This run uses the IHP SG13G2 PDK with a modified .lib file. The gates' delay, capacitance and power values were changed, so the results differ from those of the original IHP SG13G2. The other PDK files (.lef, .gds, wire RC) are unchanged.

===== config.mk =====
export PLATFORM = ihp-sg13g2
export DESIGN_NAME = multiplier_appr
export DESIGN_NICKNAME = d
export VERILOG_FILES = /design/src/rtl/multiplier_appr.sv
export SDC_FILE = /design/constraint.sdc
export NUM_CORES = 1
export LEC_CHECK = 0
export BUFFER_PORTS_ARGS = -buffer_cell sg13g2_buf_2
export CAP_MARGIN = 30
export CORE_UTILIZATION = 40
export CTS_BUF_LIST = sg13g2_buf_2
export DETAILED_ROUTE_END_ITERATION = 10
export LIB_FILES = /design/modified/sg13g2_stdcell_typ_1p20V_25C.lib
export SLEW_MARGIN = 25
export SYNTH_ARGS = -nofsm -noshare
export SYNTH_HDL_FRONTEND = slang
export SYNTH_SLANG_ARGS = --single-unit

===== constraint.sdc =====
create_clock -name clk -period 10.3 [get_ports clk]
set_input_delay 3.09 -clock clk [delete_from_list [all_inputs] [get_ports clk]]
set_output_delay 3.09 -clock clk [all_outputs]
set_load 0.02 [all_outputs]

===== src/rtl/multiplier_appr.sv =====
`default_nettype none
// ============================================================================
// multiplier_appr : signed 16x16 radix-4 Booth multiplier, low columns truncated
// Rev 1.0
// ============================================================================
module multiplier_appr #(
  parameter int                 VBL  = 8,
  parameter logic signed [31:0] COMP = 32'sd0
) (
  input  logic               clk,
  input  logic               rst_n,
  input  logic signed [15:0] A,
  input  logic signed [15:0] B,
  input  logic               in_vld,
  output logic signed [31:0] out,
  output logic               out_vld
);

  localparam logic [31:0] c_MASK = ~((32'd1 << VBL) - 32'd1);

  logic [16:0] w_bx;
  logic [31:0] w_a1;
  logic [31:0] w_a2;
  logic [31:0] w_pp [8];
  logic [31:0] w_sum;

  // b[-1] = 0 is the appended LSB of the recoding window
  assign w_bx = {B, 1'b0};
  assign w_a1 = {{16{A[15]}}, A};
  assign w_a2 = {w_a1[30:0], 1'b0};

  generate
    for (genvar gi = 0; gi < 8; gi++) begin : g_pp
      logic [2:0]  w_trip;
      logic [31:0] w_sel;

      assign w_trip = w_bx[2*gi+2 : 2*gi];

      // full two's-complement negation happens before the column mask
      always_comb begin
        w_sel = 32'd0;
        case (w_trip)
          3'b001, 3'b010: w_sel = w_a1;
          3'b011:         w_sel = w_a2;
          3'b100:         w_sel = 32'd0 - w_a2;
          3'b101, 3'b110: w_sel = 32'd0 - w_a1;
          default:        w_sel = 32'd0;
        endcase
      end

      assign w_pp[gi] = (w_sel << (2 * gi)) & c_MASK;
    end
  endgenerate

  always_comb begin
    w_sum = COMP;
    for (int i = 0; i < 8; i++) begin
      w_sum = w_sum + w_pp[i];
    end
  end

  always_ff @(posedge clk) begin
    if (!rst_n) begin
      out     <= 32'sd0;
      out_vld <= 1'b0;
    end else begin
      out     <= w_sum;
      out_vld <= in_vld;
    end
  end

endmodule
`default_nettype wire


===== ihp-sg13g2_excerpts/config.mk =====
# Some lines of ihp-sg13g2/config.mk
# A value set with ?= is a default, which the design's own settings replace.
export DONT_USE_CELLS += \
sg13g2_lgcp_1 \
sg13g2_sighold \
sg13g2_slgcp_1 \
sg13g2_dfrbp_2
export CORE_MARGIN ?= 17.5
export PLACE_DENSITY ?= 0.65
export MIN_ROUTING_LAYER    ?= Metal2
export MAX_ROUTING_LAYER    ?= Metal5

===== ihp-sg13g2_excerpts/tech.lef =====
# Some lines of ihp-sg13g2/lef/sg13g2_tech.lef
LAYER Metal1
  TYPE ROUTING ;
  DIRECTION HORIZONTAL ;
  PITCH 0.42 ;
  WIDTH 0.16 ;
END Metal1
LAYER Metal2
  TYPE ROUTING ;
  DIRECTION VERTICAL ;
  PITCH 0.48 ;
  WIDTH 0.20 ;
END Metal2
LAYER Metal3
  TYPE ROUTING ;
  DIRECTION HORIZONTAL ;
  PITCH 0.42 ;
  WIDTH 0.20 ;
END Metal3
LAYER Metal4
  TYPE ROUTING ;
  DIRECTION VERTICAL ;
  PITCH 0.48 ;
  WIDTH 0.20 ;
END Metal4
LAYER Metal5
  TYPE ROUTING ;
  DIRECTION HORIZONTAL ;
  PITCH 0.42 ;
  WIDTH 0.20 ;
END Metal5
# Some lines of ihp-sg13g2/lef/sg13g2_stdcell.lef
SITE CoreSite
  CLASS CORE ;
  SIZE 0.48 BY 3.78 ;
END CoreSite

===== ihp-sg13g2_excerpts/setRC.tcl =====
# Some lines of ihp-sg13g2/setRC.tcl
# kohm/um and pF/um, for estimates until the routed wires are extracted.
set_layer_rc -layer Metal2 -resistance 2.53519E-03 -capacitance 1.69121E-04
set_layer_rc -layer Metal3 -resistance 1.54329E-03 -capacitance 1.82832E-04
set_layer_rc -layer Metal4 -resistance 6.31424E-04 -capacitance 1.66454E-04
set_layer_rc -layer Metal5 -resistance 6.84051E-04 -capacitance 8.57431E-05
set_wire_rc -signal -resistance 2.07259E-03 -capacitance 1.73072E-04
set_wire_rc -clock -resistance 2.48603E-03 -capacitance 1.44812E-04

===== ihp-sg13g2_excerpts/modified/cells.lib =====
/* modified .lib (not the original values) */
/* Excerpt of the modified library that the flow read. Cells: for some kinds of gate, the type with
   the most total area after synthesis of run 1. Some cells of the worst setup path after layout of
   run 1 are included. Some of that path's arcs have their delay table, with only the index points
   near the path's slews and loads. Of an arc's conditions, only those that set its delay on the
   path are kept. The other tables are samples, cut to their first index points. Everything else is
   left out. */
/* /design/modified/sg13g2_stdcell_typ_1p20V_25C.lib (modified) */
library (sg13g2_stdcell_typ_1p20V_25C) {
  delay_model : table_lookup;
  capacitive_load_unit (1,pf);
  leakage_power_unit : "1pW";
  time_unit : "1ns";
  voltage_unit : "1V";
  input_threshold_pct_fall : 50;
  input_threshold_pct_rise : 50;
  nom_voltage : 1.2;
  output_threshold_pct_fall : 50;
  output_threshold_pct_rise : 50;
  slew_lower_threshold_pct_fall : 20;
  slew_lower_threshold_pct_rise : 20;
  slew_upper_threshold_pct_fall : 80;
  slew_upper_threshold_pct_rise : 80;
  power_lut_template (POWER_7x7ds1) {
    variable_1 : input_transition_time;
    variable_2 : total_output_net_capacitance;
  }
  lu_table_template (TIMING_DELAY_7x7ds1) {
    variable_1 : input_net_transition;
    variable_2 : total_output_net_capacitance;
  }
  cell (sg13g2_a21oi_1) {
    area : 9.072;
    cell_leakage_power : 187.742;
    pin (Y) {
      direction : "output";
      function : "!((A1*A2)+B1)";
      internal_power () {
        related_pin : "B1";
        rise_power (POWER_7x7ds1) {
          index_1 ("0.0186, 0.0966, 0.174");
          index_2 ("0.001, 0.0234, 0.039");
          values ( \
            "0.00132287, 0.00158681, 0.00156246", \
            "0.0012878, 0.00144001, 0.00146834", \
            "0.00137864, 0.00139485, 0.00142995" \
          );
        }
      }
    }
    pin (A1) {
      direction : "input";
      capacitance : 0.00394824;
    }
    pin (A2) {
      direction : "input";
      capacitance : 0.00399483;
    }
    pin (B1) {
      direction : "input";
      capacitance : 0.00377056;
    }
  }
  cell (sg13g2_a21oi_2) {
    area : 14.5152;
    pin (Y) {
      direction : "output";
      function : "!((A1*A2)+B1)";
      timing () {
        related_pin : "B1";
        timing_sense : negative_unate;
        timing_type : combinational;
        when : "(A1 * !A2)";
        cell_fall (TIMING_DELAY_7x7ds1) {
          index_1 ("0.174, 0.3294");
          index_2 ("0.001, 0.0468, 0.078");
          values ( \
            "0.0468063, 0.145119, 0.186709", \
            "0.058545, 0.193474, 0.246809" \
          );
        }
      }
    }
    pin (A1) {
      direction : "input";
      capacitance : 0.00761508;
    }
    pin (A2) {
      direction : "input";
      capacitance : 0.00796517;
    }
    pin (B1) {
      direction : "input";
      capacitance : 0.00738854;
    }
  }
  cell (sg13g2_and2_1) {
    area : 9.072;
    cell_leakage_power : 260.083;
    pin (X) {
      direction : "output";
      function : "(A*B)";
      timing () {
        related_pin : "A";
        timing_sense : positive_unate;
        timing_type : combinational;
        cell_rise (TIMING_DELAY_7x7ds1) {
          index_1 ("0.0186, 0.0966");
          index_2 ("0.001, 0.0234");
          values ( \
            "0.0596677, 0.121574", \
            "0.0886385, 0.151421" \
          );
        }
      }
    }
    pin (A) {
      direction : "input";
      capacitance : 0.00335618;
    }
    pin (B) {
      direction : "input";
      capacitance : 0.00334768;
    }
  }
  cell (sg13g2_buf_1) {
    area : 7.2576;
    cell_leakage_power : 102.595;
    pin (X) {
      direction : "output";
      function : "A";
      timing () {
        related_pin : "A";
        timing_sense : positive_unate;
        timing_type : combinational;
        cell_rise (TIMING_DELAY_7x7ds1) {
          index_1 ("0.174, 0.3294, 0.6408");
          index_2 ("0.039, 0.0648");
          values ( \
            "0.21863, 0.292005", \
            "0.25111, 0.324153", \
            "0.297959, 0.37091" \
          );
        }
      }
    }
    pin (A) {
      direction : "input";
      capacitance : 0.00291977;
    }
  }
  cell (sg13g2_dfrbpq_1) {
    area : 48.9888;
    cell_leakage_power : 479.885;
    pin (Q) {
      direction : "output";
      function : "IQ";
      timing () {
        related_pin : "CLK";
        timing_sense : non_unate;
        timing_type : rising_edge;
        cell_rise (TIMING_DELAY_7x7ds1) {
          index_1 ("0.0186, 0.0966");
          index_2 ("0.001, 0.0234, 0.039");
          values ( \
            "0.137555, 0.194969, 0.233087", \
            "0.170617, 0.228538, 0.266758" \
          );
        }
      }
    }
    pin (CLK) {
      direction : "input";
      capacitance : 0.00420991;
    }
    pin (D) {
      direction : "input";
      capacitance : 0.00215782;
    }
    pin (RESET_B) {
      direction : "input";
      capacitance : 0.00773172;
    }
    ff (IQ,IQN) {
      clear : "RESET_B'";
      clocked_on : "CLK";
      next_state : "D";
    }
  }
  cell (sg13g2_inv_1) {
    area : 5.4432;
    cell_leakage_power : 56.0728;
    pin (Y) {
      direction : "output";
      function : "!(A)";
      timing () {
        related_pin : "A";
        timing_sense : negative_unate;
        timing_type : combinational;
        cell_rise (TIMING_DELAY_7x7ds1) {
          index_1 ("0.0186, 0.0966, 0.174");
          index_2 ("0.001, 0.0234, 0.039");
          values ( \
            "0.0154235, 0.0636727, 0.0961028", \
            "0.0298751, 0.0955342, 0.129256", \
            "0.0370945, 0.120773, 0.158428" \
          );
        }
      }
    }
    pin (A) {
      direction : "input";
      capacitance : 0.00432985;
    }
  }
  cell (sg13g2_mux2_1) {
    area : 18.144;
    cell_leakage_power : 411.386;
    pin (X) {
      direction : "output";
      function : "(!S*A0)+(S*A1)";
      timing () {
        related_pin : "A0";
        timing_sense : positive_unate;
        timing_type : combinational;
        cell_rise (TIMING_DELAY_7x7ds1) {
          index_1 ("0.0186, 0.0966");
          index_2 ("0.001, 0.0234, 0.039");
          values ( \
            "0.0979808, 0.185564, 0.240616", \
            "0.142025, 0.230021, 0.285192" \
          );
        }
      }
    }
    pin (A0) {
      direction : "input";
      capacitance : 0.00336447;
    }
    pin (A1) {
      direction : "input";
      capacitance : 0.00349038;
    }
    pin (S) {
      direction : "input";
      capacitance : 0.00611088;
    }
  }
  cell (sg13g2_nand2_1) {
    area : 7.2576;
    cell_leakage_power : 160.054;
    pin (Y) {
      direction : "output";
      function : "!(A*B)";
    }
    pin (A) {
      direction : "input";
      capacitance : 0.00343426;
    }
    pin (B) {
      direction : "input";
      capacitance : 0.00354396;
    }
  }
  cell (sg13g2_nand3_1) {
    area : 9.072;
    pin (Y) {
      direction : "output";
      function : "!(A*B*C)";
      timing () {
        related_pin : "C";
        timing_sense : negative_unate;
        timing_type : combinational;
        cell_fall (TIMING_DELAY_7x7ds1) {
          index_1 ("0.0966, 0.174");
          index_2 ("0.001, 0.0234, 0.039");
          values ( \
            "0.0721168, 0.194674, 0.275956", \
            "0.0869034, 0.217659, 0.300013" \
          );
        }
      }
    }
    pin (A) {
      direction : "input";
      capacitance : 0.00342693;
    }
    pin (B) {
      direction : "input";
      capacitance : 0.00358129;
    }
    pin (C) {
      direction : "input";
      capacitance : 0.00354521;
    }
  }
  cell (sg13g2_nor2_1) {
    area : 7.2576;
    cell_leakage_power : 127.702;
    pin (Y) {
      direction : "output";
      function : "!(A+B)";
      timing () {
        related_pin : "B";
        timing_sense : negative_unate;
        timing_type : combinational;
        cell_fall (TIMING_DELAY_7x7ds1) {
          index_1 ("0.0966, 0.174, 0.3294");
          index_2 ("0.001, 0.0234");
          values ( \
            "0.0462203, 0.128166", \
            "0.0583617, 0.164948", \
            "0.07369, 0.219948" \
          );
        }
      }
    }
    pin (A) {
      direction : "input";
      capacitance : 0.00319271;
    }
    pin (B) {
      direction : "input";
      capacitance : 0.00306501;
    }
  }
  cell (sg13g2_o21ai_1) {
    area : 9.072;
    cell_leakage_power : 176.03;
    pin (Y) {
      direction : "output";
      function : "!((A1+A2)*B1)";
      timing () {
        related_pin : "A2";
        timing_sense : negative_unate;
        timing_type : combinational;
        cell_rise (TIMING_DELAY_7x7ds1) {
          index_1 ("0.0186, 0.0966, 0.174, 0.3294, 0.6408");
          index_2 ("0.001, 0.0234, 0.039, 0.0648");
          values ( \
            "0.0584838, 0.216364, 0.323736, 0.501108", \
            "0.0878974, 0.251992, 0.359716, 0.537206", \
            "0.108542, 0.286795, 0.394957, 0.572486", \
            "0.138326, 0.351492, 0.466028, 0.646014", \
            "0.182284, 0.454787, 0.590403, 0.787454" \
          );
        }
      }
      internal_power () {
        related_pin : "B1";
        rise_power (POWER_7x7ds1) {
          index_1 ("0.0186, 0.0966");
          index_2 ("0.001, 0.0234");
          values ( \
            "0.00108747, 0.00141724", \
            "0.000988987, 0.00126568" \
          );
        }
      }
    }
    pin (A1) {
      direction : "input";
      capacitance : 0.00367499;
    }
    pin (A2) {
      direction : "input";
      capacitance : 0.00364125;
    }
    pin (B1) {
      direction : "input";
      capacitance : 0.0034985;
    }
  }
  cell (sg13g2_or2_1) {
    area : 9.072;
    cell_leakage_power : 110.299;
    pin (X) {
      direction : "output";
      function : "(A+B)";
    }
    pin (A) {
      direction : "input";
      capacitance : 0.00311063;
    }
    pin (B) {
      direction : "input";
      capacitance : 0.00289437;
    }
  }
  cell (sg13g2_or4_1) {
    area : 14.5152;
    pin (X) {
      direction : "output";
      function : "(A+B+C+D)";
      timing () {
        related_pin : "C";
        timing_sense : positive_unate;
        timing_type : combinational;
        cell_rise (TIMING_DELAY_7x7ds1) {
          index_1 ("0.0186, 0.0966, 0.174");
          index_2 ("0.001, 0.0234");
          values ( \
            "0.0606847, 0.125039", \
            "0.0986582, 0.163679", \
            "0.123795, 0.19004" \
          );
        }
      }
    }
    pin (A) {
      direction : "input";
      capacitance : 0.00326069;
    }
    pin (B) {
      direction : "input";
      capacitance : 0.00314641;
    }
    pin (C) {
      direction : "input";
      capacitance : 0.00310513;
    }
    pin (D) {
      direction : "input";
      capacitance : 0.00300169;
    }
  }
  cell (sg13g2_tiehi) {
    area : 7.2576;
    cell_leakage_power : 52.2595;
    pin (L_HI) {
      direction : "output";
      function : "1";
    }
  }
  cell (sg13g2_xnor2_1) {
    area : 14.5152;
    cell_leakage_power : 272.674;
    pin (Y) {
      direction : "output";
      function : "!(A^B)";
      timing () {
        related_pin : "B";
        timing_sense : non_unate;
        timing_type : combinational;
        cell_rise (TIMING_DELAY_7x7ds1) {
          index_1 ("0.0966, 0.174");
          index_2 ("0.001, 0.0234");
          values ( \
            "0.0724215, 0.207574", \
            "0.0894596, 0.240477" \
          );
        }
      }
      internal_power () {
        related_pin : "B";
        rise_power (POWER_7x7ds1) {
          index_1 ("0.0186, 0.0966, 0.174");
          index_2 ("0.001, 0.0234");
          values ( \
            "0.00612509, 0.00609963", \
            "0.00586545, 0.00598684", \
            "0.00586975, 0.00599758" \
          );
        }
      }
    }
    pin (A) {
      direction : "input";
      capacitance : 0.00668993;
    }
    pin (B) {
      direction : "input";
      capacitance : 0.00605509;
    }
  }
}

The following results are with the modified .lib, not the original.
# [After elaboration in Yosys (flattened, before gate mapping)]
# Cells that the tools add are included.
# W data, S select, Z words.
[classes] add_sub_neg=9 eq_ne=45 muxes=8 n_reduce_logical=14
[op_table] op="$add A32 B32 Y32" count=7
[op_table] op="$pmux W30 S4" count=1
[op_table] op="$pmux W28 S4" count=1
[op_table] op="$pmux W26 S4" count=1
[op_table] op="$pmux W24 S4" count=1
[op_table] op="$pmux W32 S3" count=1
[op_table] op="$pmux W22 S4" count=1
[op_table] op="$pmux W20 S4" count=1
[op_table] op="$pmux W18 S4" count=1
[op_table] op="$eq A3 B3 Y1 const B" count=21
[op_table] op="$eq A3 B2 Y1 const B" count=14
[op_table] op="$reduce_or A2 Y1" count=14
[op_table] op="$eq A3 B1 Y1 const B" count=7
[op_table] op="$sub A1 B17 Y18 const A" count=1
[op_table] op="$sub A1 B16 Y17 const A" count=1
[op_table] op="$eq A2 B2 Y1 const B" count=2
[op_table] op="$eq A2 B1 Y1 const B" count=1
[word_totals] reg_bits=33 in_bits=35 out_inout_bits=33 word_cells=78

# [Logic depth before layout (Yosys ltp)]
# Gate-level depths: netlist of run 1.
[depth] ltp_word=10 depth_mapped=31 mapped_depth_nobuf=22

# [Worst setup path after synthesis of run 1]
# OpenSTA, ideal clock, no wires.
[synth_timing] path_type="input-to-reg" from="input port A[1]" to="register out[30]" setup_ns=0.112 arrival_ns=6.602 t_required_ns=10.188 slack_ns=3.586 cell_stages=25 n_path_buf=3 cell_sequence="buf_8 > nor4_2 > buf_8 > buf_8 > nand3_1 > a21o_1 > a221oi_1 > xor2_1 > xnor2_1 > xnor2_1 > xnor2_1 > xor2_1 > mux2_1 > a22oi_1 > nand2_1 > a221oi_1 > o21ai_1 > a221oi_1 > or4_1 > nand4_1 > o21ai_1 > a21oi_2 > o21ai_1 > a21o_1 > a21oi_1"
[synth_between] elab_chain_cells=9 word_cells_on_any_way=17 cone_classes="9 x add/sub; 8 x mux"
[synth_rtl] element="start, declared" line_no="12" source="input logic signed [15:0] A,"
[synth_rtl] element="$sub A1 B17 Y18 / $sub A1 B16 Y17 (equally long branches)" line_no="45, 46"
[synth_rtl] element="$pmux W30 S4 / $pmux W32 S3 (equally long branches)" line_no="42" source="case (w_trip)"
[synth_rtl] element="$add A32 B32 Y32 (6 in a row)" line_no="58" source="w_sum = w_sum + w_pp[i];"
[synth_rtl] element="$add A32 B32 Y32 (*)" line_no="58"
[synth_rtl] element="end signal, assigned" line_no="67" source="out <= w_sum;"
[synth_rtl] element="end, declared" line_no="15" source="output logic signed [31:0] out,"
# Every way passes the cells marked *; elsewhere a longest branch is shown, timed or not.
# A chain may end at the register's enable or synchronous reset.

# [Final worst setup path of run 1]
[layout_timing] from="input port A[6]" to="register out[30]"
# Same word-level chain as after synthesis.

# [Use of the excerpt's cells after synthesis of run 1]
[synth_cells_by_type] cell_type="o21ai_1" count=305 total_area_um2=2767.0
[synth_cells_by_type] cell_type="xnor2_1" count=161 total_area_um2=2336.9
[synth_cells_by_type] cell_type="a21oi_1" count=206 total_area_um2=1868.8
[synth_cells_by_type] cell_type="buf_1" count=251 total_area_um2=1821.7
[synth_cells_by_type] cell_type="nand2_1" count=233 total_area_um2=1691.0
[synth_cells_by_type] cell_type="nor2_1" count=215 total_area_um2=1560.4
[synth_cells_by_type] cell_type="dfrbpq_1" count=25 total_area_um2=1224.7
[synth_cells_by_type] cell_type="nand3_1" count=105 total_area_um2=952.6
[synth_cells_by_type] cell_type="mux2_1" count=31 total_area_um2=562.5
[synth_cells_by_type] cell_type="and2_1" count=53 total_area_um2=480.8
[synth_cells_by_type] cell_type="or2_1" count=41 total_area_um2=372.0
[synth_cells_by_type] cell_type="inv_1" count=67 total_area_um2=364.7
[synth_cells_by_type] cell_type="or4_1" count=8 total_area_um2=116.1
[synth_cells_by_type] cell_type="a21oi_2" count=2 total_area_um2=29.0
[synth_cells_by_type] cell_type="tiehi" count=1 total_area_um2=7.3
[synth_cells_by_type] cell_type="types not in the excerpt (22)" count=685 total_area_um2=8014.5
[synth_cells_by_type] cell_type="all cells" count=2389 total_area_um2=24169.9

# [Worst setup path after layout of run 1, arc by arc]
# Loads are pin plus wire capacitance. Wire resistance can move a delay away from a plain table lookup.
[layout_path_start] path_type="input-to-reg" input_arrival_ns=3.0900
[layout_arcs] cell_type="buf_2" arc="A -> X" edge_in_out="fall -> fall" input_wire_delay_ns=0.0000 input_slew_ns=0.0001 load_cap_pF=0.0262 arc_delay_ns=0.0876 out_arrival_ns=3.1777
[layout_arcs] cell_type="buf_1" arc="A -> X" edge_in_out="fall -> fall" input_wire_delay_ns=0.0002 input_slew_ns=0.0524 load_cap_pF=0.0343 arc_delay_ns=0.1500 out_arrival_ns=3.3278
[layout_arcs] cell_type="or4_1" arc="C -> X" edge_in_out="fall -> fall" input_wire_delay_ns=0.0002 input_slew_ns=0.1139 load_cap_pF=0.0137 arc_delay_ns=0.2364 out_arrival_ns=3.5644
[layout_arcs] cell_type="buf_1" arc="A -> X" edge_in_out="fall -> fall" input_wire_delay_ns=0.0002 input_slew_ns=0.0733 load_cap_pF=0.0497 arc_delay_ns=0.1935 out_arrival_ns=3.7582
[layout_arcs] cell_type="nor3_1" arc="B -> Y" edge_in_out="fall -> rise" input_wire_delay_ns=0.0016 input_slew_ns=0.1615 load_cap_pF=0.0445 arc_delay_ns=0.5417 out_arrival_ns=4.3015
[layout_arcs] cell_type="buf_1" arc="A -> X" edge_in_out="rise -> rise" input_wire_delay_ns=0.0008 input_slew_ns=0.6134 load_cap_pF=0.0509 arc_delay_ns=0.3269 out_arrival_ns=4.6292
[layout_arcs] cell_type="nand2_1" arc="A -> Y" edge_in_out="rise -> fall" input_wire_delay_ns=0.0007 input_slew_ns=0.2181 load_cap_pF=0.0563 arc_delay_ns=0.3152 out_arrival_ns=4.9450
[layout_arcs] cell_type="o21ai_1" arc="A2 -> Y" edge_in_out="fall -> rise" input_wire_delay_ns=0.0003 input_slew_ns=0.3192 load_cap_pF=0.0048 arc_delay_ns=0.1719 out_arrival_ns=5.1173
[layout_arcs] cell_type="a21oi_1" arc="A2 -> Y" edge_in_out="rise -> fall" input_wire_delay_ns=0.0000 input_slew_ns=0.1293 load_cap_pF=0.0166 arc_delay_ns=0.1465 out_arrival_ns=5.2639
[layout_arcs] cell_type="nor4_1" arc="D -> Y" edge_in_out="fall -> rise" input_wire_delay_ns=0.0004 input_slew_ns=0.1129 load_cap_pF=0.0285 arc_delay_ns=0.4616 out_arrival_ns=5.7259
[layout_arcs] cell_type="buf_1" arc="A -> X" edge_in_out="rise -> rise" input_wire_delay_ns=0.0008 input_slew_ns=0.5503 load_cap_pF=0.0426 arc_delay_ns=0.2941 out_arrival_ns=6.0208
[layout_arcs] cell_type="nor2_1" arc="B -> Y" edge_in_out="rise -> fall" input_wire_delay_ns=0.0001 input_slew_ns=0.1840 load_cap_pF=0.0108 arc_delay_ns=0.1068 out_arrival_ns=6.1278
[layout_arcs] cell_type="[2 not listed]"
[layout_arcs] cell_type="xnor2_1" arc="B -> Y" edge_in_out="rise -> rise" input_wire_delay_ns=0.0000 input_slew_ns=0.1038 load_cap_pF=0.0132 arc_delay_ns=0.1483 out_arrival_ns=6.5841
[layout_arcs] cell_type="xor2_1" arc="B -> X" edge_in_out="rise -> rise" input_wire_delay_ns=0.0001 input_slew_ns=0.1437 load_cap_pF=0.0072 arc_delay_ns=0.1492 out_arrival_ns=6.7334
[layout_arcs] cell_type="xnor2_1" arc="B -> Y" edge_in_out="rise -> fall" input_wire_delay_ns=0.0000 input_slew_ns=0.0954 load_cap_pF=0.0155 arc_delay_ns=0.1301 out_arrival_ns=6.8636
[layout_arcs] cell_type="nor2_1" arc="A -> Y" edge_in_out="fall -> rise" input_wire_delay_ns=0.0002 input_slew_ns=0.1137 load_cap_pF=0.0187 arc_delay_ns=0.1926 out_arrival_ns=7.0564
[layout_arcs] cell_type="or3_1" arc="B -> X" edge_in_out="rise -> rise" input_wire_delay_ns=0.0002 input_slew_ns=0.1842 load_cap_pF=0.0251 arc_delay_ns=0.1942 out_arrival_ns=7.2507
[layout_arcs] cell_type="or4_1" arc="C -> X" edge_in_out="rise -> rise" input_wire_delay_ns=0.0005 input_slew_ns=0.1048 load_cap_pF=0.0056 arc_delay_ns=0.1145 out_arrival_ns=7.3657
[layout_arcs] cell_type="nand4_1" arc="B -> Y" edge_in_out="rise -> fall" input_wire_delay_ns=0.0001 input_slew_ns=0.0406 load_cap_pF=0.0090 arc_delay_ns=0.1244 out_arrival_ns=7.4902
[layout_arcs] cell_type="o21ai_1" arc="A2 -> Y" edge_in_out="fall -> rise" input_wire_delay_ns=0.0001 input_slew_ns=0.1144 load_cap_pF=0.0236 arc_delay_ns=0.2612 out_arrival_ns=7.7515
[layout_arcs] cell_type="a21oi_2" arc="B1 -> Y" edge_in_out="rise -> fall" input_wire_delay_ns=0.0002 input_slew_ns=0.2595 load_cap_pF=0.0074 arc_delay_ns=0.0698 out_arrival_ns=7.8215
[layout_arcs] cell_type="o21ai_1" arc="A2 -> Y" edge_in_out="fall -> rise" input_wire_delay_ns=0.0000 input_slew_ns=0.0677 load_cap_pF=0.0094 arc_delay_ns=0.1374 out_arrival_ns=7.9589
[layout_arcs] cell_type="nand3_1" arc="C -> Y" edge_in_out="rise -> fall" input_wire_delay_ns=0.0001 input_slew_ns=0.1275 load_cap_pF=0.0045 arc_delay_ns=0.0976 out_arrival_ns=8.0565
[layout_arcs] cell_type="a21oi_1" arc="A2 -> Y" edge_in_out="fall -> rise" input_wire_delay_ns=0.0000 input_slew_ns=0.0620 load_cap_pF=0.0037 arc_delay_ns=0.0815 out_arrival_ns=8.1381
[layout_path_end] arrival_ns=8.1381 t_required_ns=10.4641 slack_ns=2.3260

The following results are with the modified .lib, not the original.
==> summary.md, run 1 <==
| Metric | Value |
|---|---|
| Wire length on Metal3 | 32.4 mm |
| Max stage delay cell, worst path | nor3_1 |
| Die area | 78900 µm² |
| Design Area, Final | 24300 µm² |
| Seq/Total Area, Yosys | between 5 and 6% |
| Final Cycle Share | 77.4% |
| Distinct cells, synth | 37 |
| Fraction of layout cells with a size suffix above 1 | approximately 2.9% |
| Initial cell density of the core | 40.7% |
| Final wirelength | slightly above 70 mm |
| Cells after synthesis | ~2400 |
| GR Overflow Total | 0 |
| Die Y | 281 µm |
| Fill count | 3996 |
| Static Leakage | 2200 nW |
| CTS buffer count | 5 |
| Num rows | 64 |
| H-tree depth | 2 |
| Drt pass-1 iters | 5 |
| Fmax | between 0.1 and 0.15 GHz |
| Most common cell after layout, fill and taps aside | o21ai_1 |
| Crit path arrival time | 8140 ps |
| Clock Sinks | 25 |
| Horiz. Die Dim | 281 µm |
| CTS tree | done |
| WHS Endpoint | out_vld$_SDFF_PN0_ |
| Slew Viols, Final | 0 |
| Dpl hpwl | 60.7 mm |
| Max VDD drop | 5.09 mV |
| Worst slew margin | ~70% |
| CP top delay family | simple AND/OR/NAND/NOR gates |
| CORE AREA | between 50000 and 60000 µm² |
| Via count | 18049 |
| Startpoint types | input port |
| WHS | 2960 ps |
| I/O Pins | 68 |
| Placed Instance Area | 24300 µm² |
| Gr usage total | 11.6% |
| Initial antenna violation count | 0 |
| Finished Core Util | between 40% and 50% |
| Tap Count | 0 |
| Warnings, synthesis | 1 |
| 1st-iter DRT viols | ~1900 |
| Largest stage delay, worst path | 540 ps |
| Leading area contributor after synthesis | o21ai_1 |
| Metal4 WL | ~8.3 mm |
| Pins over their fanout limit | 0 |
| Synth top area cells | o21ai_1 11%, xnor2_1 9.7%, a21oi_1 7.7% |
| Max clock buf depth | 2 |
| Max FO, Critical Path | 8 |
| Max cap viols | 0 |
| Post-synth design cell area | 24200 µm² |
| Fin. Hold Viols | 0 |
| Post-synth top flop | dfrbpq_1 |
| Avg Synthesized Cell Area | 10.1 µm² |
| Final nets | 2456 |
| Most common cell on crit path | buf_1 |
| PD cells | 67.2 nW/µm² |
| Synth top area share | 11.4% |
| Final min period | 7970 ps |
| Kind of critical path | input port to flip-flop |
| Synth Register Bits | 25 |
| CP Buf/Inv Count | 5 |
| RSZ-0062 raised after global routing | no |
| Post-CTS Setup Inserts | 0 |
| Hold-fix buffers, CTS | 0 |
| Antenna Violating Nets Remaining | 0 |
| Drt drc | 0 |
| Worst Setup Slack, final | 2330 ps |
| Worst min-delay path startpoint | in_vld |
| First-pass GRT wire length | 111 mm |
| Post_cts resized | 0 |
| Multi-input logic area | 20200 µm² |
| Status | finished, final reports clean |
| Vias in the first global route | between 15000 and 20000 |
| Min-Delay Path Class | input port to flip-flop |
| Clock root cell | buf_2 |
| Pre-CTS setup slack | 2210 ps |
| Final Wtd Congestion | ~0.58 |
| Setup TNS | 0 ps |
| Vias per cell | 7.45 |
| Worst-margin pin slew | ~720 ps |
| Largest net degree at the start of global routing | 9 |
| Port-buffer cells | 59 |
| Most frequent cells in the layout | 305 x o21ai_1, 233 x nand2_1, 233 x buf_1, 215 x nor2_1, 206 x a21oi_1 |
| Hold path cells | 2 |
| WL/cell | 29.9 µm |
| Final setup fails | 0 |
| Clock Pin Slew Worst Setup and Hold Paths | 110 ps |
| Worst EP required | 10460 ps |
| P&R area growth vs syn | 0.713% |
| Register area | 1220 µm² |
| Metal2 Wirelength | 30.6 mm |
| Antenna cells | 0 |
| CP Capture Type | flip-flop |
## report_power, final
part | internal [mW] | switching, mW
combinational | 0.460 | 0.969
sequential | 0.154 | 0.00588
clock | 0.00751 | 0.0363
## per-layer routing
layer   vias to the layer above  share of wire [%]  GRT usage [%]
Metal1                     8412                  -              -
Metal2                     8184                 42           27.1
Metal3                     1350                 45           18.5
Metal4                      103                 11           1.21
Metal5                        -                1.8          0.475
## cells by family (layout without fill, tap and decap cells)
family	Yosys count	in the layout	synth area share [%]
DFF	25	25	5.07
and+or+nand+nor	982	982	35.6
muxes	32	32	2.48
buffers and inverters	365	367	11.2
xor gates and xnor gates	209	209	12.6
AOI/OAI and AO/OA	774	774	33.1
other	2	33	0.0601
## sequential cells by signal, indices dropped and copies added (netlist names)
name / count
out: 24
out_vld: 1
## layout make-up
cell class	instances	area share, %
sequential	25	5.03
clock buffer	5	0.186
clock inverter	3	0.0671
multi-input combinational	1997	83.1
timing repair buffer	292	9.14
inverter	67	1.50
tie	33	0.984
## Yosys cell counts (9+ instances only)
cell type	number
and2_1	53
and3_1	20
nor2b_1	50
or3_1	21
nand2b_1	61
mux2_1	31
nand4_1	45
nor2_1	215
inv_1	67
a21o_1	76
buf_2	35
xnor2_1	161
xor2_1	48
a221oi_1	97
and4_1	21
a22oi_1	88
dfrbpq_1	25
buf_1	251
buf_4	9
nor4_1	29
nand3_1	105
nor3_1	67
a21oi_1	206
nand2_1	233
o21ai_1	305
or2_1	41
## stage by stage
step,std cells,power (mW)
3_5_place_dp,2414,1.58
2_1_floorplan,2420,1.32
6_report,2422,1.64
4_1_cts,2422,1.63
3_3_place_gp,2414,1.54
5_1_grt,2422,1.82
## worst max-delay path by stage
stage          start                 end  slack, ps  depth (start not counted)
2_1_floorplan   A[1]  out[30]$_SDFF_PN0_       3590                         25
3_3_place_gp    A[6]  out[30]$_SDFF_PN0_       2370                         26
3_5_place_dp    A[6]  out[30]$_SDFF_PN0_       2210                         26
4_1_cts         A[6]  out[30]$_SDFF_PN0_       2500                         26
5_1_grt         A[6]  out[30]$_SDFF_PN0_       2000                         26
6_report        A[6]  out[30]$_SDFF_PN0_       2330                         26
Power figures use the tool's default switching activity.
==> run 2: changes to the inputs <==
clock period = 7.29 ns   (was 10.3 ns; I/O delays follow)
The following results are with the modified .lib, not the original.
==> summary.md, run 2 (synthesized netlist as in run 1, its figures left out) <==
| Metric | Value |
|---|---|
| Startpoint types | input port |
| Register name with the most flops | out |
| Max cap viols | 0 (unchanged) |
| First-pass GRT wire length | 109 mm (-1.9%) |
| Fmax | 0.148 GHz |
| Pins over their fanout limit | 0 (unchanged) |
| Post-Layout Cell Count | 2441 (+0.78%) |
| Crit path arrival time | 6900 ps (-1240 ps) |
| Largest net degree at the start of global routing | 9 (unchanged) |
| Via count | 18066 (+0.094%) |
| Tap Count | 0 (unchanged) |
| H-tree depth | 2 (unchanged) |
| I/O Pins | 68 (unchanged) |
| CP top delay family | simple AND/OR/NAND/NOR gates |
| Max stage delay cell, worst path | nor3_1 |
| Max FO, Critical Path | 8 (unchanged) |
| Antenna cells | 0 (unchanged) |
| Worst EP required | 7440 ps (-3020 ps) |
| Num rows | 64 (unchanged) |
| Worst-margin pin slew | 604 ps (-114 ps) |
| Slew Viols, Final | 0 (unchanged) |
| Post-CTS Setup Inserts | 0 (unchanged) |
| Drt pass-1 iters | 5 (unchanged) |
| Final min period | 6750 ps |
| Max VDD drop | 3.67 mV (-28%) |
| Min-Delay Path Class | input port to flip-flop |
| Final Total Pwr | 2.32 mW (+42%) |
| Clock root cell | buf_2 |
| Fraction of layout cells with a size suffix above 1 | 3.03% (+0.10 points) |
| Vias per cell | 7.40 (-0.68%) |
| Gr usage total | 11.4% (-0.24 points) |
| Top flop regs | out (24), out_vld (1) |
| Final setup fails | 0 (unchanged) |
| CTS buffer count | 5 (unchanged) |
| Placed Cells incl. Taps | 2433 (+0.79%) |
| Final wirelength | 71.2 mm (-1.7%) |
| 1st-iter DRT viols | 1795 (-5.6%) |
| Final Wtd Congestion | 0.623 (+7.2%) |
| Clock Pin Slew Worst Setup and Hold Paths | 100 ps (about the same) |
| Max clock buf depth | 2 (unchanged) |
| CORE AREA | 59300 µm² (unchanged) |
| CTS tree | done |
| Die Y | 281 µm (unchanged) |
| Clock Sinks | 25 (unchanged) |
| Worst slew margin | 75.9% (+4.6 points) |
| Most frequent cells in the layout | 305 x o21ai_1, 249 x buf_1, 233 x nand2_1, 215 x nor2_1, 206 x a21oi_1 |
| RSZ-0062 raised after global routing | no |
| WL/cell | 29.2 µm (-2.5%) |
| Drt drc | 0 (unchanged) |
| Horiz. Die Dim | 281 µm (unchanged) |
| Worst Setup Slack, final | 544 ps (-1780 ps) |
| Initial antenna violation count | 0 (unchanged) |
| P&R area growth vs syn | 1.33% |
| Vias in the first global route | 16351 (-1.1%) |
| Port-buffer cells | 59 (unchanged) |
| Initial cell density of the core | 40.7% (unchanged) |
| Most common cell after layout, fill and taps aside | o21ai_1 |
| Static Leakage | 2200 nW (-0.25%) |
| Die area | 78900 µm² (unchanged) |
| Status | finished, final reports clean |
| Final nets | 2475 (+0.77%) |
| Dpl hpwl | 60.0 mm (-1.2%) |
| Kind of critical path | input port to flip-flop |
| CP Capture Type | flip-flop |
| CP Buf/Inv Count | 4 (-1) |
| Setup TNS | 0 ps (unchanged) |
| Final Cycle Share | 92.5% |
| Fin. Hold Viols | 0 (unchanged) |
| Largest stage delay, worst path | 470 ps (-70 ps) |
| PD cells | 94.7 nW/µm² (+41%) |
| Pre-CTS setup slack | 350 ps (-1860 ps) |
| Largest register FFs | 24 (unchanged) |
| Post_cts resized | 0 (unchanged) |
| Hold-fix buffers, CTS | 0 (unchanged) |
| GR Overflow Total | 0 (unchanged) |
| Antenna Violating Nets Remaining | 0 (unchanged) |
run 2: report_power, final:
group	switching, mW	internal (mW)	total (mW)
Combinational	1.38	0.651	2.03
Clock	0.0484	0.0106	0.0607
Sequential	0.00870	0.217	0.226
run 2: per-layer routing:
layer / GRT usage, % / part of all wire (%) / wire [µm] / vias up
Metal5: 0.285 / 1.2 / 824 / -
Metal3: 18.5 / 45 / 32200 / 1281
Metal4: 1.48 / 12 / 8590 / 66
Metal1: - / - / - / 8466
Metal2: 26.0 / 42 / 29500 / 8253
run 2: final timing paths:
| path | startpoint | to | cells after the start | slack, ps |
|---|---|---|---|---|
| setup / recovery | A[6] | out[30]$_SDFF_PN0_ | 26 | 540 |
| hold / removal | in_vld | out_vld$_SDFF_PN0_ | 2 | 2060 |
run 2: per-stage QoR:
step / utilization, % / instance area, µm² / hold WS [ps]
after floorplan: - / 24400 / 2270
after global placement: 41.2 / 24400 / 2340
after detailed placement: 41.2 / 24400 / 2340
after CTS: 41.3 / 24500 / 2020
after global routing: 41.3 / 24500 / 2000
final: 41.3 / 24500 / 2060
run 2: cell type report:
| cell class | count | area [µm²] |
|---|---|---|
| inverter | 67 | 365 |
| tie | 33 | 240 |
| timing repair buffer | 311 | 2380 |
| sequential | 25 | 1220 |
| clock inverter | 3 | 16.3 |
| fill | 3977 | 34800 |
| multi-input combinational | 1997 | 20200 |
| clock buffer | 5 | 45.4 |
==> run 3: changes to the inputs <==
==> constraint.sdc (replaced) <==
create_clock -name clk -period 7.29 [get_ports clk]
set_input_delay 1.458 -clock clk [delete_from_list [all_inputs] [get_ports clk]]
set_output_delay 1.458 -clock clk [all_outputs]
set_load 0.02 [all_outputs]
The following results are with the modified .lib, not the original.
==> summary.md, run 3 (synthesized netlist as in run 1, its figures left out) <==
| Metric | Value |
|---|---|
| Status | finished, final reports clean |
| Num rows | 64 (unchanged) |
| Initial antenna violation count | 0 (unchanged) |
| Antenna Violating Nets Remaining | 0 (unchanged) |
| Die area | 78900 µm² (unchanged) |
| Pins over their fanout limit | 0 (unchanged) |
| Antenna cells | 0 (unchanged) |
| Drt drc | 0 (unchanged) |
| First-pass GRT wire length | 110 mm (+1.3%) |
| Dpl hpwl | 60.2 mm (+0.46%) |
| Horiz. Die Dim | 281 µm (unchanged) |
| Pint | 878 µW (about the same) |
| CP Buf/Inv Count | 1 (-3) |
| Largest register FFs | 24 (unchanged) |
| PD cells | 94.2 nW/µm² (-0.53%) |
| Crit path arrival time | 6200 ps (-700 ps) |
| Startpoint types | input port |
| Post-Layout Cell Count | 2425 (-0.66%) |
| CTS buffer count | 5 (unchanged) |
| Max clock buf depth | 2 (unchanged) |
| Final setup fails | 0 (unchanged) |
| Finished Core Util | 41.1% (-0.21 points) |
| Min-Delay Path Class | input port to flip-flop |
| Worst slew margin | 70.5% (-5.4 points) |
| Most common cell after layout, fill and taps aside | o21ai_1 |
| Sw Ratio | 61.6% (-0.37 points) |
| I/O Pins | 68 (unchanged) |
| Fill count | 4038 (+1.5%) |
| Flop pwr share | 9.9% (+0.2 points) |
| Logic pwr share | 87.5% (about the same) |
| Final wirelength | 71.3 mm (about the same) |
| Die Y | 281 µm (unchanged) |
| Fraction of layout cells with a size suffix above 1 | 2.93% (-0.10 points) |
| CTS tree | done |
| Worst EP required | 7440 ps (about the same) |
| Register name with the most flops | out |
| Largest net degree at the start of global routing | 9 (unchanged) |
| Via count | 17787 (-1.5%) |
| Most frequent cells in the layout | 305 x o21ai_1, 236 x buf_1, 233 x nand2_1, 215 x nor2_1, 206 x a21oi_1 |
| Fin. Hold Viols | 0 (unchanged) |
| WL/cell | 29.4 µm (+0.73%) |
| Largest stage delay, worst path | 710 ps (+240 ps) |
| Tap Count | 0 (unchanged) |
| Fmax | 0.165 GHz (+11%) |
| Clock root cell | buf_2 |
| Placed Cells incl. Taps | 2417 (-0.66%) |
| RSZ-0062 raised after global routing | no |
| Drt pass-1 iters | 5 (unchanged) |
| H-tree depth | 2 (unchanged) |
| Setup TNS | 0 ps (unchanged) |
| Max VDD drop | 2.45 mV (-33%) |
| GR Overflow Total | 0 (unchanged) |
| Vias per cell | 7.33 (-0.89%) |
| Port-buffer cells | 59 (unchanged) |
| Initial cell density of the core | 40.7% (unchanged) |
| NetSw | 1.41 mW (-1.6%) |
| Clock Sinks | 25 (unchanged) |
| Post_cts resized | 0 (unchanged) |
| Max FO, Critical Path | 7 (-1) |
| Final min period | 6050 ps (-693 ps) |
| Final Wtd Congestion | 0.584 (-6.2%) |
| Final Cycle Share | 83.0% (-9.5 points) |
| Hold-fix buffers, CTS | 0 (unchanged) |
| Worst-margin pin slew | 739 ps (+136 ps) |
| Max stage delay cell, worst path | nor4_1 |
| Kind of critical path | input port to flip-flop |
| Slew Viols, Final | 0 (unchanged) |
| Top flop regs | out (24), out_vld (1) |
| Clk pwr share | 2.7% (about the same) |
| Clock Pin Slew Worst Setup and Hold Paths | 110 ps (about the same) |
| Final nets | 2459 (-0.65%) |
| CORE AREA | 59300 µm² (unchanged) |
| 1st-iter DRT viols | 1790 (-0.28%) |
| Static Leakage | 2190 nW (-0.13%) |
| Post-CTS Setup Inserts | 0 (unchanged) |
| Gr usage total | 11.4% (+0.068 points) |
| Vias in the first global route | 16327 (-0.15%) |
| P&R area growth vs syn | 0.803% |
| CP Capture Type | flip-flop |
| CP top delay family | simple AND/OR/NAND/NOR gates |
| Max cap viols | 0 (unchanged) |
| Worst-path cell chain | buf_2 > nor2_1 > nand3_1 > nor4_1 > a221oi_1 > xor2_1 > xor2_1 > a21oi_1 > a22oi_1 > mux2_1 > a221oi_1 > nand2_1 > nand4_1 > o21ai_1 > a221oi_1 > or4_1 > nand4_1 > o21ai_1 > a21oi_2 > o21ai_1 > nand3_1 > a21oi_1 |
[run 3: cell count changes in the layout (fill, tap and decap cells not counted), sizes merged]
cell	delta
buf	-16
[run 3: area by class of cell]
| class | instances | area, µm² | area share (%) |
|---|---|---|---|
| multi-input combinational | 1997 | 20200 | 83.0 |
| timing repair buffer | 295 | 2250 | 9.23 |
| sequential | 25 | 1220 | 5.03 |
| inverter | 67 | 365 | 1.50 |
| tie | 33 | 240 | 0.983 |
| clock buffer | 5 | 45.4 | 0.186 |
| clock inverter | 3 | 16.3 | 0.0670 |
[run 3: power by group through the flow]
| stage | Sequential [mW] | Combinational, mW | Clock, mW |
|---|---|---|---|
| global placement | 0.231 | 1.94 | 0 |
| detailed placement | 0.231 | 1.99 | 0 |
| finish | 0.226 | 2.01 | 0.0618 |
| CTS | 0.227 | 2.00 | 0.0642 |
| floorplan | 0.258 | 1.60 | 0 |
| global route | 0.229 | 2.26 | 0.0691 |
[run 3: per-layer routing]
layer / share of wire, % / track usage [%] / wire, µm / vias to the layer above
Metal5: 1.4 / 0.306 / 966 / -
Metal4: 12 / 1.15 / 8640 / 78
Metal3: 44 / 18.2 / 31700 / 1269
Metal2: 42 / 27.0 / 30000 / 8011
Metal1: - / - / - / 8429
[run 3: final timing paths]
check	startpoint	to	slack (ps)	cells past startpoint
worst max-delay path	A[12]	out[30]$_SDFF_PN0_	1240	22
worst min-delay path	in_vld	out_vld$_SDFF_PN0_	1340	2
[run 3: stage by stage]
step / worst slack [ps] / area [µm²] / total power, mW / hold slack [ps]
after global routing: 918 / 24400 / 2.56 / 1300
final: 1240 / 24400 / 2.29 / 1340
after detailed placement: 1070 / 24300 / 2.22 / 1610
after CTS: 1350 / 24400 / 2.29 / 1320
after global placement: 1140 / 24300 / 2.17 / 1610
after floorplan: 2210 / 24400 / 1.86 / 1540
